## config.mk

```make
export PLATFORM = asap7
export DESIGN_NAME = bounce_box_renderer
export DESIGN_NICKNAME = d
export VERILOG_FILES = /design/src/rtl/vga_pkg.sv /design/src/rtl/box_motion.sv /design/src/rtl/bounce_box_renderer.sv
export SDC_FILE = /design/constraint.sdc
export NUM_CORES = 1
export LEC_CHECK = 0
export ABC_AREA = 0
export BUFFER_PORTS_ARGS = -buffer_cell BUFx4_ASAP7_75t_R
export CAP_MARGIN = 10
export CELL_PAD_IN_SITES_DETAIL_PLACEMENT = 0
export CELL_PAD_IN_SITES_GLOBAL_PLACEMENT = 1
export CORE_MARGIN = 1.2
export CORE_UTILIZATION = 43
export CORNER = TC
export DETAILED_ROUTE_END_ITERATION = 8
export GPL_TIMING_DRIVEN = 1
export PLACE_DENSITY = 0.89
export REMOVE_ABC_BUFFERS = 1
export SYNTH_ARGS = -nofsm -noshare
export SYNTH_HDL_FRONTEND = slang
export SYNTH_SLANG_ARGS = --single-unit
```

## constraint.sdc

```tcl
# times in ps, capacitances in fF
create_clock -name clk -period 603 [get_ports clk]
set_input_delay 150.75 -clock clk [delete_from_list [all_inputs] [get_ports clk]]
set_output_delay 150.75 -clock clk [all_outputs]
set_load 5 [all_outputs]
```

## src/rtl/vga_pkg.sv

```systemverilog
// Shared VGA timing constants, colour types and motion FSM encoding.
package vga_pkg;

   localparam int unsigned H_ACTIVE = 640;
   localparam int unsigned V_ACTIVE = 480;
   localparam int unsigned COORD_W  = 12;

   typedef struct packed {
      logic [3:0] r;
      logic [3:0] g;
      logic [3:0] b;
   } rgb12_t;

   // Index 0..3 = F00, 0F0, 00F, FF0 (element 0 is the rightmost slice)
   localparam rgb12_t [3:0] PALETTE = {rgb12_t'(12'hFF0), rgb12_t'(12'h00F),
                                       rgb12_t'(12'h0F0), rgb12_t'(12'hF00)};
   localparam rgb12_t BG_COLOUR     = rgb12_t'(12'h003);
   localparam rgb12_t BORDER_COLOUR = rgb12_t'(12'hFFF);

   typedef enum logic [1:0] {
      WAIT_FRAME,
      UPDATE_X,
      UPDATE_Y,
      DONE
   } motion_state_t;

endpackage

```

## src/rtl/box_motion.sv

```systemverilog
// Once-per-frame box motion: bounce position, directions, palette index, frame tick.
module box_motion
   import vga_pkg::*;
#(
   parameter int unsigned BOX_W  = 32,
   parameter int unsigned BOX_H  = 32,
   parameter int unsigned SPEED  = 2,
   parameter int unsigned INIT_X = 100,
   parameter int unsigned INIT_Y = 60
) (
   input  logic                      clk,
   input  logic                      reset,
   input  logic                      vsync,
   input  logic                      run,
   output logic signed [COORD_W-1:0] box_x,
   output logic signed [COORD_W-1:0] box_y,
   output logic [1:0]                colour_idx,
   output logic                      frame_tick
);

   localparam logic signed [COORD_W-1:0] ZERO_S  = COORD_W'(0);
   localparam logic signed [COORD_W-1:0] SPEED_S = COORD_W'(SPEED);
   localparam logic signed [COORD_W-1:0] X_MAX_S = COORD_W'(H_ACTIVE - BOX_W);
   localparam logic signed [COORD_W-1:0] Y_MAX_S = COORD_W'(V_ACTIVE - BOX_H);
   localparam logic signed [COORD_W-1:0] INIT_X_S = COORD_W'(INIT_X);
   localparam logic signed [COORD_W-1:0] INIT_Y_S = COORD_W'(INIT_Y);

   motion_state_t             state_q, state_d;
   logic signed [COORD_W-1:0] box_x_q, box_x_d, box_y_q, box_y_d;
   logic signed [COORD_W-1:0] nx, ny;
   logic                      dx_neg_q, dx_neg_d, dy_neg_q, dy_neg_d;
   logic [1:0]                colour_q, colour_d;
   logic                      vs_prev_q, vs_prev_d;
   logic                      frame_edge_q, frame_edge_d;
   logic                      tick_q, tick_d;

   // Next-state, bounce arithmetic and vsync falling-edge detect
   always_comb begin
      state_d      = state_q;
      box_x_d      = box_x_q;
      box_y_d      = box_y_q;
      dx_neg_d     = dx_neg_q;
      dy_neg_d     = dy_neg_q;
      colour_d     = colour_q;
      vs_prev_d    = vsync;
      frame_edge_d = vs_prev_q & ~vsync;
      nx = dx_neg_q ? (box_x_q - SPEED_S) : (box_x_q + SPEED_S);
      ny = dy_neg_q ? (box_y_q - SPEED_S) : (box_y_q + SPEED_S);

      unique case (state_q)
         WAIT_FRAME: if (frame_edge_q) state_d = UPDATE_X;
         UPDATE_X: begin
            state_d = UPDATE_Y;
            if (run) begin
               if (nx <= ZERO_S) begin
                  box_x_d  = ZERO_S;
                  dx_neg_d = 1'b0;
                  colour_d = colour_q + 2'd1;
               end else if (nx >= X_MAX_S) begin
                  box_x_d  = X_MAX_S;
                  dx_neg_d = 1'b1;
                  colour_d = colour_q + 2'd1;
               end else begin
                  box_x_d = nx;
               end
            end
         end
         UPDATE_Y: begin
            state_d = DONE;
            if (run) begin
               if (ny <= ZERO_S) begin
                  box_y_d  = ZERO_S;
                  dy_neg_d = 1'b0;
                  colour_d = colour_q + 2'd1;
               end else if (ny >= Y_MAX_S) begin
                  box_y_d  = Y_MAX_S;
                  dy_neg_d = 1'b1;
                  colour_d = colour_q + 2'd1;
               end else begin
                  box_y_d = ny;
               end
            end
         end
         DONE:    state_d = WAIT_FRAME;
         default: state_d = WAIT_FRAME;
      endcase

      tick_d = (state_d == DONE);
   end

   // State and motion registers with synchronous active-low reset
   always_ff @(posedge clk) begin
      if (!reset) begin
         state_q      <= WAIT_FRAME;
         box_x_q      <= INIT_X_S;
         box_y_q      <= INIT_Y_S;
         dx_neg_q     <= 1'b0;
         dy_neg_q     <= 1'b0;
         colour_q     <= 2'd0;
         vs_prev_q    <= 1'b1;
         frame_edge_q <= 1'b0;
         tick_q       <= 1'b0;
      end else begin
         state_q      <= state_d;
         box_x_q      <= box_x_d;
         box_y_q      <= box_y_d;
         dx_neg_q     <= dx_neg_d;
         dy_neg_q     <= dy_neg_d;
         colour_q     <= colour_d;
         vs_prev_q    <= vs_prev_d;
         frame_edge_q <= frame_edge_d;
         tick_q       <= tick_d;
      end
   end

   assign box_x      = box_x_q;
   assign box_y      = box_y_q;
   assign colour_idx = colour_q;
   assign frame_tick = tick_q;

endmodule

```

## src/rtl/bounce_box_renderer.sv

```systemverilog
// Two-stage pixel pipeline drawing a bouncing box inside a white screen border.
module bounce_box_renderer
   import vga_pkg::*;
#(
   parameter int unsigned BOX_W  = 32,
   parameter int unsigned BOX_H  = 32,
   parameter int unsigned SPEED  = 2,
   parameter int unsigned INIT_X = 100,
   parameter int unsigned INIT_Y = 60
) (
   input  logic               clk,
   input  logic               reset,
   input  logic signed [31:0] x,
   input  logic signed [31:0] y,
   input  logic               enable,
   input  logic               hsync,
   input  logic               vsync,
   input  logic               run,
   output logic [3:0]         vga_r,
   output logic [3:0]         vga_g,
   output logic [3:0]         vga_b,
   output logic               vga_hs,
   output logic               vga_vs,
   output logic               frame_tick
);

   localparam int H_LIM   = int'(H_ACTIVE);
   localparam int V_LIM   = int'(V_ACTIVE);
   localparam int BOX_W_I = int'(BOX_W);
   localparam int BOX_H_I = int'(BOX_H);

   logic signed [COORD_W-1:0] box_x, box_y;
   logic [1:0]                colour_idx;
   logic signed [31:0]        bx_ext, by_ext;

   logic       active_q, active_d, border_q, border_d, inside_q, inside_d;
   logic       hs1_q, hs1_d, vs1_q, vs1_d, hs2_q, hs2_d, vs2_q, vs2_d;
   logic [1:0] col1_q, col1_d;
   rgb12_t     rgb_q, rgb_d;

   box_motion #(
      .BOX_W (BOX_W),
      .BOX_H (BOX_H),
      .SPEED (SPEED),
      .INIT_X(INIT_X),
      .INIT_Y(INIT_Y)
   ) u_motion (
      .clk       (clk),
      .reset     (reset),
      .vsync     (vsync),
      .run       (run),
      .box_x     (box_x),
      .box_y     (box_y),
      .colour_idx(colour_idx),
      .frame_tick(frame_tick)
   );

   // Stage 1: classify pixel against screen and current box position
   always_comb begin
      bx_ext   = 32'(box_x);
      by_ext   = 32'(box_y);
      active_d = enable && (x >= 0) && (x < H_LIM) && (y >= 0) && (y < V_LIM);
      border_d = active_d && ((x == 0) || (x == H_LIM - 1) ||
                              (y == 0) || (y == V_LIM - 1));
      inside_d = active_d && (x >= bx_ext) && (x < bx_ext + BOX_W_I) &&
                             (y >= by_ext) && (y < by_ext + BOX_H_I);
      col1_d   = colour_idx;
      hs1_d    = hsync;
      vs1_d    = vsync;
   end

   // Stage 2: colour select by priority blank > border > box > background
   always_comb begin
      hs2_d = hs1_q;
      vs2_d = vs1_q;
      if (!active_q)     rgb_d = rgb12_t'(12'h000);
      else if (border_q) rgb_d = BORDER_COLOUR;
      else if (inside_q) rgb_d = PALETTE[col1_q];
      else               rgb_d = BG_COLOUR;
   end

   // Pipeline registers; sync bits reset high (inactive)
   always_ff @(posedge clk) begin
      if (!reset) begin
         active_q <= 1'b0;
         border_q <= 1'b0;
         inside_q <= 1'b0;
         col1_q   <= 2'd0;
         hs1_q    <= 1'b1;
         vs1_q    <= 1'b1;
         hs2_q    <= 1'b1;
         vs2_q    <= 1'b1;
         rgb_q    <= rgb12_t'(12'h000);
      end else begin
         active_q <= active_d;
         border_q <= border_d;
         inside_q <= inside_d;
         col1_q   <= col1_d;
         hs1_q    <= hs1_d;
         vs1_q    <= vs1_d;
         hs2_q    <= hs2_d;
         vs2_q    <= vs2_d;
         rgb_q    <= rgb_d;
      end
   end

   assign vga_r  = rgb_q.r;
   assign vga_g  = rgb_q.g;
   assign vga_b  = rgb_q.b;
   assign vga_hs = hs2_q;
   assign vga_vs = vs2_q;

endmodule

```

==> flow_summary.toml, run 1 <==
[power_and_ir_drop]
p_switching_w = 0.00004661
p_seq_frac = 0.431
power_density_nw_per_um2 = 3188
swShare = 0.2466
p_leak_nw = 58.85
p_int_w = 0.0001423
pwr-share-comb = 0.211
clkPwrFrac = 0.358
vdd_drop_max_uv = 1349

[clocking]
cts_resized = 0
cts_sinks = 38
cts_root_buffer = "BUFx4"
cts_tree = "done"
hold_buffers = 0
cts_buffer_depth = 2
cts_setup_buffers = 0
cts_buffers = 5
clock_latency_ps = 56
clkTransAtPathRegs_ps = 24
cts-htree-levels = 2

[worst_hold_path]
hold_path_depth = 1
min-delay-start = "hs1_q"
min_to = "vga_hs"
hold_path.class = "reg2reg"

[yosys]
ys_seq_area_frac = 0.2185
synthCells = 435
yosys.area.top_type = "DFFHQNx1"
yosys_warnings = 1
synthTopCellsByArea = "DFFHQNx1 22%, OA21x2 6.0%, BUFx2 4.6%"
synth-main-ff-cell = "DFFHQNx1"
syn_area_um2 = 50.72
ys_async_sr_fraction = 0
synth_top_area_share = 0.2185
synth.distinct_cells = 46
synth.avg_cell_area_um2 = 0.1166
ys_seq_elements = 38

[setup_path]
reg2reg_slack_ps = 96
rr_worst_depth = 11
reg2reg_to = "u_motion.colour_idx[1]"
arrival_ps = 562
path_max_fanout = 11
crit_type = "reg2reg"
critPathCaptureType = "flip-flop"
cp_slowest_cell = "OR4x1"
crit_chain = "INVx1, FAx1, OR4x1, OR4x1, AO31x2, OR3x1, OA21x2, OA211x2, OR5x1, AND3x1, AO21x2"
critPathMaxStageDelay_ps = 60
worstPathRequired_ps = 659
crit_path_start_kind = "flip-flop"
r2r-start = "u_motion.dy_neg_q"
crit_top_cell = "OR4x1"
cp_top_family = "simple AND/OR/NAND/NOR gates"
critPathBufInv = 1

[floorplan]
die_w_um = 13.26
io_pins = 85
rows = 39
die_area_um2 = 175.9
dieHeight_um = 13.26
core_um2 = 113.7
start_util = 0.4460

[placed_design]
portBuffers = 84
place.gp.congestion = 0.5330
dp_hpwl_um = 874.6

[cells_and_area]
nNetsFinal = 557
drive_above_1_share = 0.4486
fin_util = 0.5212
syn2layout_area_growth_pct = 16.84
antenna_cells = 0

[status]
outcome = "finished, final reports clean"

[route]
vias = 4188
firstDrtPassIters = 4
wl_m3_um = 545
route.m4.wl_um = 86
post_drt_wl_per_cell_um = 1.986
vias_per_cell = 7.426
wl_um = 1120
drtIter0Drc = 147
drc_errors = 0
antenna_left = 0
m2_length_um = 422

[grt]
grt_pass1_vias = 3903
gr-total-overflow = 0
grt_use_total = 0.07447
grt_pass1_wl_um = 1780
grt_max_degree = 22

[sta]
rsz0062_at_grt = "false"
setup_viol = 0
finClkSkew_ps = 2.838
drv_slew = 0
final.setup.tns_ps = 0
fmax_mhz = 1973
fin_crit_ps = 506.9
final_hold_viol_count = 0
fin_crit_sh = 0.8407
slew_headroom = 0.5494
holdWs_ps = 45.71
tightest_slew_ps = 144.2

[flow_run]
cap_violations = 0
-- state kept, by name, indices dropped and copies added (netlist names) --
name / count
u_motion.box_x: 9
u_motion.box_y: 8
col1_q: 2
u_motion.colour_idx: 2
u_motion.state_q: 2
vga_b: 2
active_q: 1
border_q: 1
hs1_q: 1
inside_q: 1
u_motion.dx_neg_q: 1
u_motion.dy_neg_q: 1
u_motion.frame_edge_q: 1
u_motion.frame_tick: 1
u_motion.vs_prev_q: 1
vga_g: 1
vga_hs: 1
vga_r: 1
vga_vs: 1
-- layout make-up --
| class | count | area [µm²] |
|---|---|---|
| well taps | 78 | 2.274 |
| inverters | 41 | 1.808 |
| clock buffers | 8 | 1.268 |
| multi-input cells | 312 | 34.00 |
| repair buffers | 87 | 8.835 |
| flip-flops and latches | 38 | 11.08 |
| fillers | 609 | 54.46 |
-- power groups by stage --
| stage | Combinational, W | Sequential (W) | Clock, W |
|---|---|---|---|
| finish | 0.0000398 | 0.0000815 | 0.0000676 |
| global route | 0.0000415 | 0.0000818 | 0.0000710 |
| CTS | 0.0000399 | 0.0000815 | 0.0000687 |
| detailed placement | 0.0000398 | 0.0000846 | 0 |
| global placement | 0.0000395 | 0.0000846 | 0 |
| floorplan | 0.0000223 | 0.0000839 | 0 |
-- cells in the mapped netlist (all sizes together), types with 17 or more instances --
cell,number
AND2,20
AND4,20
AO21,24
BUF,44
DFFHQN,38
INV,41
NOR2,25
OA21,30
OA211,17
OR2,18
OR4,18
OR5,19
-- how the worst max path moves through the flow --
| stage | depth (start not counted) | startpoint | end | slack (ps) |
|---|---|---|---|---|
| finish | 11 | u_motion.dy_neg_q | u_motion.colour_idx[1] | 96 |
| CTS | 11 | u_motion.box_y[2] | u_motion.colour_idx[1] | 102 |
| detailed placement | 11 | u_motion.dy_neg_q | u_motion.colour_idx[1] | 104 |
| global route | 11 | u_motion.box_y[2] | u_motion.colour_idx[1] | 84 |
| floorplan | 11 | u_motion.dy_neg_q | u_motion.colour_idx[1] | 40 |
| global placement | 11 | u_motion.dy_neg_q | u_motion.colour_idx[1] | 114 |
-- metal layers --
metal | share of wire | GRT usage
M5 | 0.058 | 0.03119
M6 | 0 | 0
M4 | 0.077 | 0.01293
M3 | 0.49 | 0.1512
M2 | 0.38 | 0.1662
M7 | 0 | 0
-- placed cells by master, fill, tap and decap left out, drive strengths merged, types with 19 or more instances in the layout --
master / n
AND2: 20
OR5: 19
AND4: 20
BUF: 95
OA21: 30
AO21: 24
DFFHQN: 38
NOR2: 25
INV: 41
-- kinds of logic after synthesis --
logic type / share of synthesized area
AO/OA/AOI/OAI: 0.2555
XOR/XNOR: 0.03794
adder cells (fa/ha/maj): 0.03938
buffers and inverters: 0.1112
flip-flops: 0.2185
AND/OR/NAND/NOR: 0.3375
-- stage by stage --
step | setup WS (ps) | instances | power, W | instance area [µm²]
final | 96.09 | 564 | 0.0001890 | 59.27
after global routing | 83.66 | 564 | 0.0001943 | 59.27
after CTS | 101.7 | 564 | 0.0001900 | 59.27
after detailed placement | 104.3 | 556 | 0.0001244 | 58.00
after global placement | 114.2 | 556 | 0.0001241 | 58.00
after floorplan | 39.57 | 391 | 0.0001061 | 46.89
No activity file was read; power rests on OpenSTA's default activity.
==> run 2: changes to the inputs <==
- clock period: 603 -> 490 ps (I/O delays scaled with it)
==> flow_summary.toml, run 2 (synthesis gave the netlist of run 1 again) <==
[setup_path]
critPathMaxStageDelay_ps = 59
crit_path_start_kind = "flip-flop"
critPathCaptureType = "flip-flop"
arrival_ps = 509
worstPathRequired_ps = 543
crit_type = "reg2reg"
crit_chain = "INVx1, FAx1, OR4x1, OR4x1, AO31x2, OR3x1, OA21x2, OA211x2, OR5x1, AND3x1, AO21x2"
cp_slowest_cell = "OR5x1"
rr_worst_depth = 11
cp_top_family = "simple AND/OR/NAND/NOR gates"
critPathBufInv = 1
cp.depth = 11
path_max_fanout = 9
crit_top_cell = "OR4x1"

[sta]
slew_headroom = 0.6568
rsz0062_at_grt = "false"
final_hold_viol_count = 0
fmax_mhz = 2191
fin_crit_ps = 456.5
holdWs_ps = 46.49
fin_crit_sh = 0.9316
drv_slew = 0
tightest_slew_ps = 109.8
finClkSkew_ps = 2.927
setup_viol = 0
fin_ws_ps = 33.50

[clocking]
cts_root_buffer = "BUFx4"
hold_buffers = 0
clkTransAtPathRegs_ps = 22
cts_tree = "done"
cts-htree-levels = 2
clock_latency_ps = 55
cts_buffer_depth = 2
cts_buffers = 5
cts_resized = 0
cts_setup_buffers = 0
cts_sinks = 38

[worst_hold_path]
hold_path_depth = 1
hold_path.class = "reg2reg"

[cells_and_area]
syn2layout_area_growth_pct = 17.59
largest_reg_flops = 9
fillCellCount = 623
fin_cells = 574
drive_above_1_share = 0.4597
nNetsFinal = 567
antenna_cells = 0
final_common_cell = "BUFx4"
layout_common_cells = "89 x BUFx4, 40 x INVx1, 38 x DFFHQNx1, 30 x OA21x2, 25 x NOR2x1"
fin_area_um2 = 59.65

[route]
firstDrtPassIters = 4
wl_um = 1116
post_drt_wl_per_cell_um = 1.944
antenna_left = 0
vias_per_cell = 7.399
vias = 4247
route.m4.wl_um = 82
drc_errors = 0
drtIter0Drc = 109
wl_m3_um = 533
m2_length_um = 429

[floorplan]
core_um2 = 113.7
start_util = 0.4460
dieHeight_um = 13.26
die_w_um = 13.26
io_pins = 85
die_area_um2 = 175.9
rows = 39

[power_and_ir_drop]
p_leak_nw = 59.90
vdd_drop_max_uv = 1556
power_density_nw_per_um2 = 3443
power.total_w = 0.0002054

[placed_design]
dp_hpwl_um = 889.3
place.gp.congestion = 0.5511
placed_cell_area_um2 = 58.87
post-place-ws_ps = 37.49
placed_cells = 566
portBuffers = 84

[grt]
gr-total-overflow = 0
grt_pass1_vias = 4043
grt_pass1_wl_um = 1806
grt_use_m2 = 0.1685
grt_max_degree = 22
grt_use_m3 = 0.1458
grt_use_total = 0.07445
grt.busiest_layer = "M2"
grt_use_m4 = 0.01337

[status]
outcome = "finished, final reports clean"

[flow_run]
cap_violations = 0
run 2: changes by cell type in the layout (fill, tap and decap cells not counted), sizes merged:
cell / change
BUF: +8
INV: +2
run 2: power breakdown:
part           switching (W)  leakage (nW)  internal (W)
registers         0.00000461          8.31     0.0000945
clock network      0.0000308         0.887     0.0000239
logic              0.0000209          50.7     0.0000306
total              0.0000563          59.9      0.000149
run 2: final cells by class:
class / instances / area (µm²) / share of cell area
clock buffers: 6 / 0.6269 / 0.01051
clock inverters: 2 / 0.1458 / 0.002444
inverters: 41 / 1.808 / 0.03031
multi-input cells: 312 / 34.00 / 0.5700
flip-flops and latches: 38 / 11.08 / 0.1858
well taps: 78 / 2.274 / 0.03813
repair buffers: 97 / 9.710 / 0.1628
run 2: path summary, 6_finish.rpt:
path                                         from                endpoint  slack, ps
worst max-delay path            u_motion.box_y[2]  u_motion.colour_idx[1]         33
worst min-delay path                        hs1_q                  vga_hs         46
worst max register to register  u_motion.box_y[2]  u_motion.colour_idx[1]         33
worst min register to register              hs1_q                  vga_hs         46
run 2: per-stage QoR:
stage	TNS (ps)	util
finish	0	0.5245
global route	0	0.5245
CTS	0	0.5245
detailed placement	0	0.5177
global placement	0	0.5177
floorplan	-238.1	-
run 2: layer usage:
| layer | vias to the layer above | part of all wire |
|---|---|---|
| M1 | 1701 | - |
| M2 | 2235 | 0.38 |
| M3 | 247 | 0.48 |
| M4 | 64 | 0.073 |
| M5 | 0 | 0.063 |
| M6 | 0 | 0 |
| M7 | - | 0 |
run 2: worst register-to-register path: stages, from the launching register on:
cell and delay, ps:
DFFHQNx1 55, INVx1 24, FAx1 41, OR4x1 58, OR4x1 44, AO31x2 23, OR3x1 29, OA21x2 25
OA211x2 48, OR5x1 61, AND3x1 22, AO21x2 24
==> run 3: changes to the inputs <==
- PLACE_DENSITY: 0.89 -> 0.87
- SYNTH_HIERARCHICAL: default -> 1
- SYNTH_MINIMUM_KEEP_SIZE: default -> 0
==> flow_summary.toml, run 3 <==
[grt]
grt_pass1_wl_um = 2311
grt_pass1_vias = 5156
grt_use_total = 0.07976
gr-total-overflow = 0
grt_max_degree = 22

[route]
drc_errors = 0
vias = 5442
antenna_left = 0
route.m4.wl_um = 118
m2_length_um = 561
wl_m3_um = 680
wl_um = 1408
post_drt_wl_per_cell_um = 1.900
firstDrtPassIters = 4
vias_per_cell = 7.344
drtIter0Drc = 172

[yosys]
synth.avg_cell_area_um2 = 0.1106
yosys_warnings = 33
ys_async_sr_fraction = 0
ys_seq_elements = 39
synthCells = 581
syn_area_um2 = 64.25
synth_top_area_share = 0.1770
ys_seq_area_frac = 0.1770
synth.distinct_cells = 44
synth_commonest_cells = "80 x INVx1, 39 x DFFHQNx1, 38 x BUFx2"
synth-main-ff-cell = "DFFHQNx1"
synthTopCellsByArea = "DFFHQNx1 18%, XNOR2x2 7.2%, INVx1 5.4%"
yosysMostFrequentCell = "INVx1"
yosys.area.top_type = "DFFHQNx1"

[placed_design]
portBuffers = 84
placed_cell_area_um2 = 73.76
post-place-ws_ps = 27.95
dp_hpwl_um = 1142
place.gp.congestion = 0.5648

[clocking]
cts_tree = "done"
cts_buffer_depth = 2
cts_resized = 0
cts_setup_buffers = 0
cts_root_buffer = "BUFx4"
cts_sinks = 39
clock_latency_ps = 57
hold_buffers = 0
cts_buffers = 5
cts-htree-levels = 2
clkTransAtPathRegs_ps = 26

[setup_path]
critPathCaptureType = "flip-flop"
critPathMaxStageDelay_ps = 59
crit_chain = "INVx1, FAx1, BUFx3, OR4x1, AOI21x1, OA31x2, OA211x2, OR5x1, AO21x1, AO32x1, OAI21x1, AND3x2"
crit_type = "reg2reg"
crit_path_start_kind = "flip-flop"
path_max_fanout = 5
arrival_ps = 511
cp_slowest_cell = "DFFHQNx1"
worstPathRequired_ps = 535

[sta]
fin_ws_ps = 23.79
drv_slew = 0
slew_headroom = 0.6303
final.setup.tns_ps = 0
rsz0062_at_grt = "false"
fin_crit_sh = 0.9514
tightest_slew_ps = 118.3
fin_crit_ps = 466.2
final_hold_viol_count = 0
fmax_mhz = 2145
finClkSkew_ps = 3.360
setup_viol = 0

[flow_run]
cap_violations = 0

[cells_and_area]
fin_area_um2 = 75.35
layout_common_cells = "89 x BUFx4, 80 x INVx1, 39 x DFFHQNx1, 37 x AO21x1"
largest_reg_flops = 9
nNetsFinal = 724
syn2layout_area_growth_pct = 17.27
antenna_cells = 0
final_common_cell = "BUFx4"
drive_above_1_share = 0.3890

[floorplan]
dieHeight_um = 14.62
die_w_um = 14.62
io_pins = 85
rows = 44
die_area_um2 = 213.9
core_um2 = 144.3
start_util = 0.4452

[status]
outcome = "finished, final reports clean"

[power_and_ir_drop]
swShare = 0.2546
p_int_w = 0.0002037
pwr-share-comb = 0.265
clkPwrFrac = 0.371
power.total_w = 0.0002734
p_switching_w = 0.00006962
power_density_nw_per_um2 = 3629
p_seq_frac = 0.364
p_leak_nw = 73.98
vdd_drop_max_uv = 1719

[worst_hold_path]
hold_path.class = "reg2reg"
## run 3: changes by cell type in the layout (fill, tap and decap cells not counted), moves of 6 or more
cell	delta
INVx1	+40
XNOR2x2	+21
NAND2x1	+19
AND3x1	+16
AO21x1	+14
OR3x1	+9
OR5x1	-9
AO32x1	+7
OAI21x1	+7
TIELOx1	+7
AND5x1	+6
OR4x1	+6
## run 3: metal layers
metal | track usage | part of all wire
M6 | 0 | 0
M5 | 0.02070 | 0.033
M2 | 0.1857 | 0.40
M4 | 0.01409 | 0.084
M3 | 0.1644 | 0.48
M7 | 0 | 0
## run 3: final timing paths
path | from | to | slack, ps | cells past startpoint
setup reg to reg | u_motion/box_y[2] | u_motion/colour_idx[1] | 24 | 12
hold / removal | vs1_q | vga_vs | 45 | 1
hold reg to reg | vs1_q | vga_vs | 45 | 1
setup / recovery | u_motion/box_y[2] | u_motion/colour_idx[1] | 24 | 12
## run 3: power by group through the flow
| stage | Clock, W | Sequential (W) | Combinational, W |
|---|---|---|---|
| final | 0.000101 | 0.0000994 | 0.0000726 |
| after global routing | 0.000105 | 0.0000996 | 0.0000760 |
| after CTS | 0.000103 | 0.0000994 | 0.0000722 |
| after detailed placement | 0 | 0.000103 | 0.0000719 |
| after global placement | 0 | 0.000103 | 0.0000711 |
| after floorplan | 0 | 0.000104 | 0.0000442 |
## run 3: stage by stage
step	hold slack, ps	std cells	utilization
6_report	45.03	741	0.5220
5_1_grt	46.98	741	0.5220
4_1_cts	45.87	741	0.5220
3_5_place_dp	46.39	733	0.5110
3_3_place_gp	45.94	733	0.5110
2_1_floorplan	45.15	543	-
## run 3: final cells by class
class	count	area [µm²]
repair buffers	102	10.15
clock buffers	8	1.589
tie cells	7	0.3062
fillers	765	68.99
well taps	88	2.566
multi-input cells	416	45.81
inverters	81	3.558
flip-flops and latches	39	11.37
## run 3: worst max-delay path, delay by kind of cell, from the launching register on
family / cells / cell delay, ps
AO/OA/AOI/OAI: 6 / 184
AND/OR/NAND/NOR: 3 / 118
flip-flops: 1 / 59
buffers and inverters: 2 / 55
adder cells (fa/ha/maj): 1 / 36
## run 3: cells by family after synthesis
group                      count (synthesis)  share of synthesized area
and+or+nand+nor                          217                     0.3252
AOI/OAI and AO/OA                        147                     0.2616
buffers and inverters                    125                     0.1094
DFF                                       39                     0.1770
xor gates and xnor gates                  38                    0.09508
adders and majority gates                 14                    0.03109
other                                      1                  0.0006807
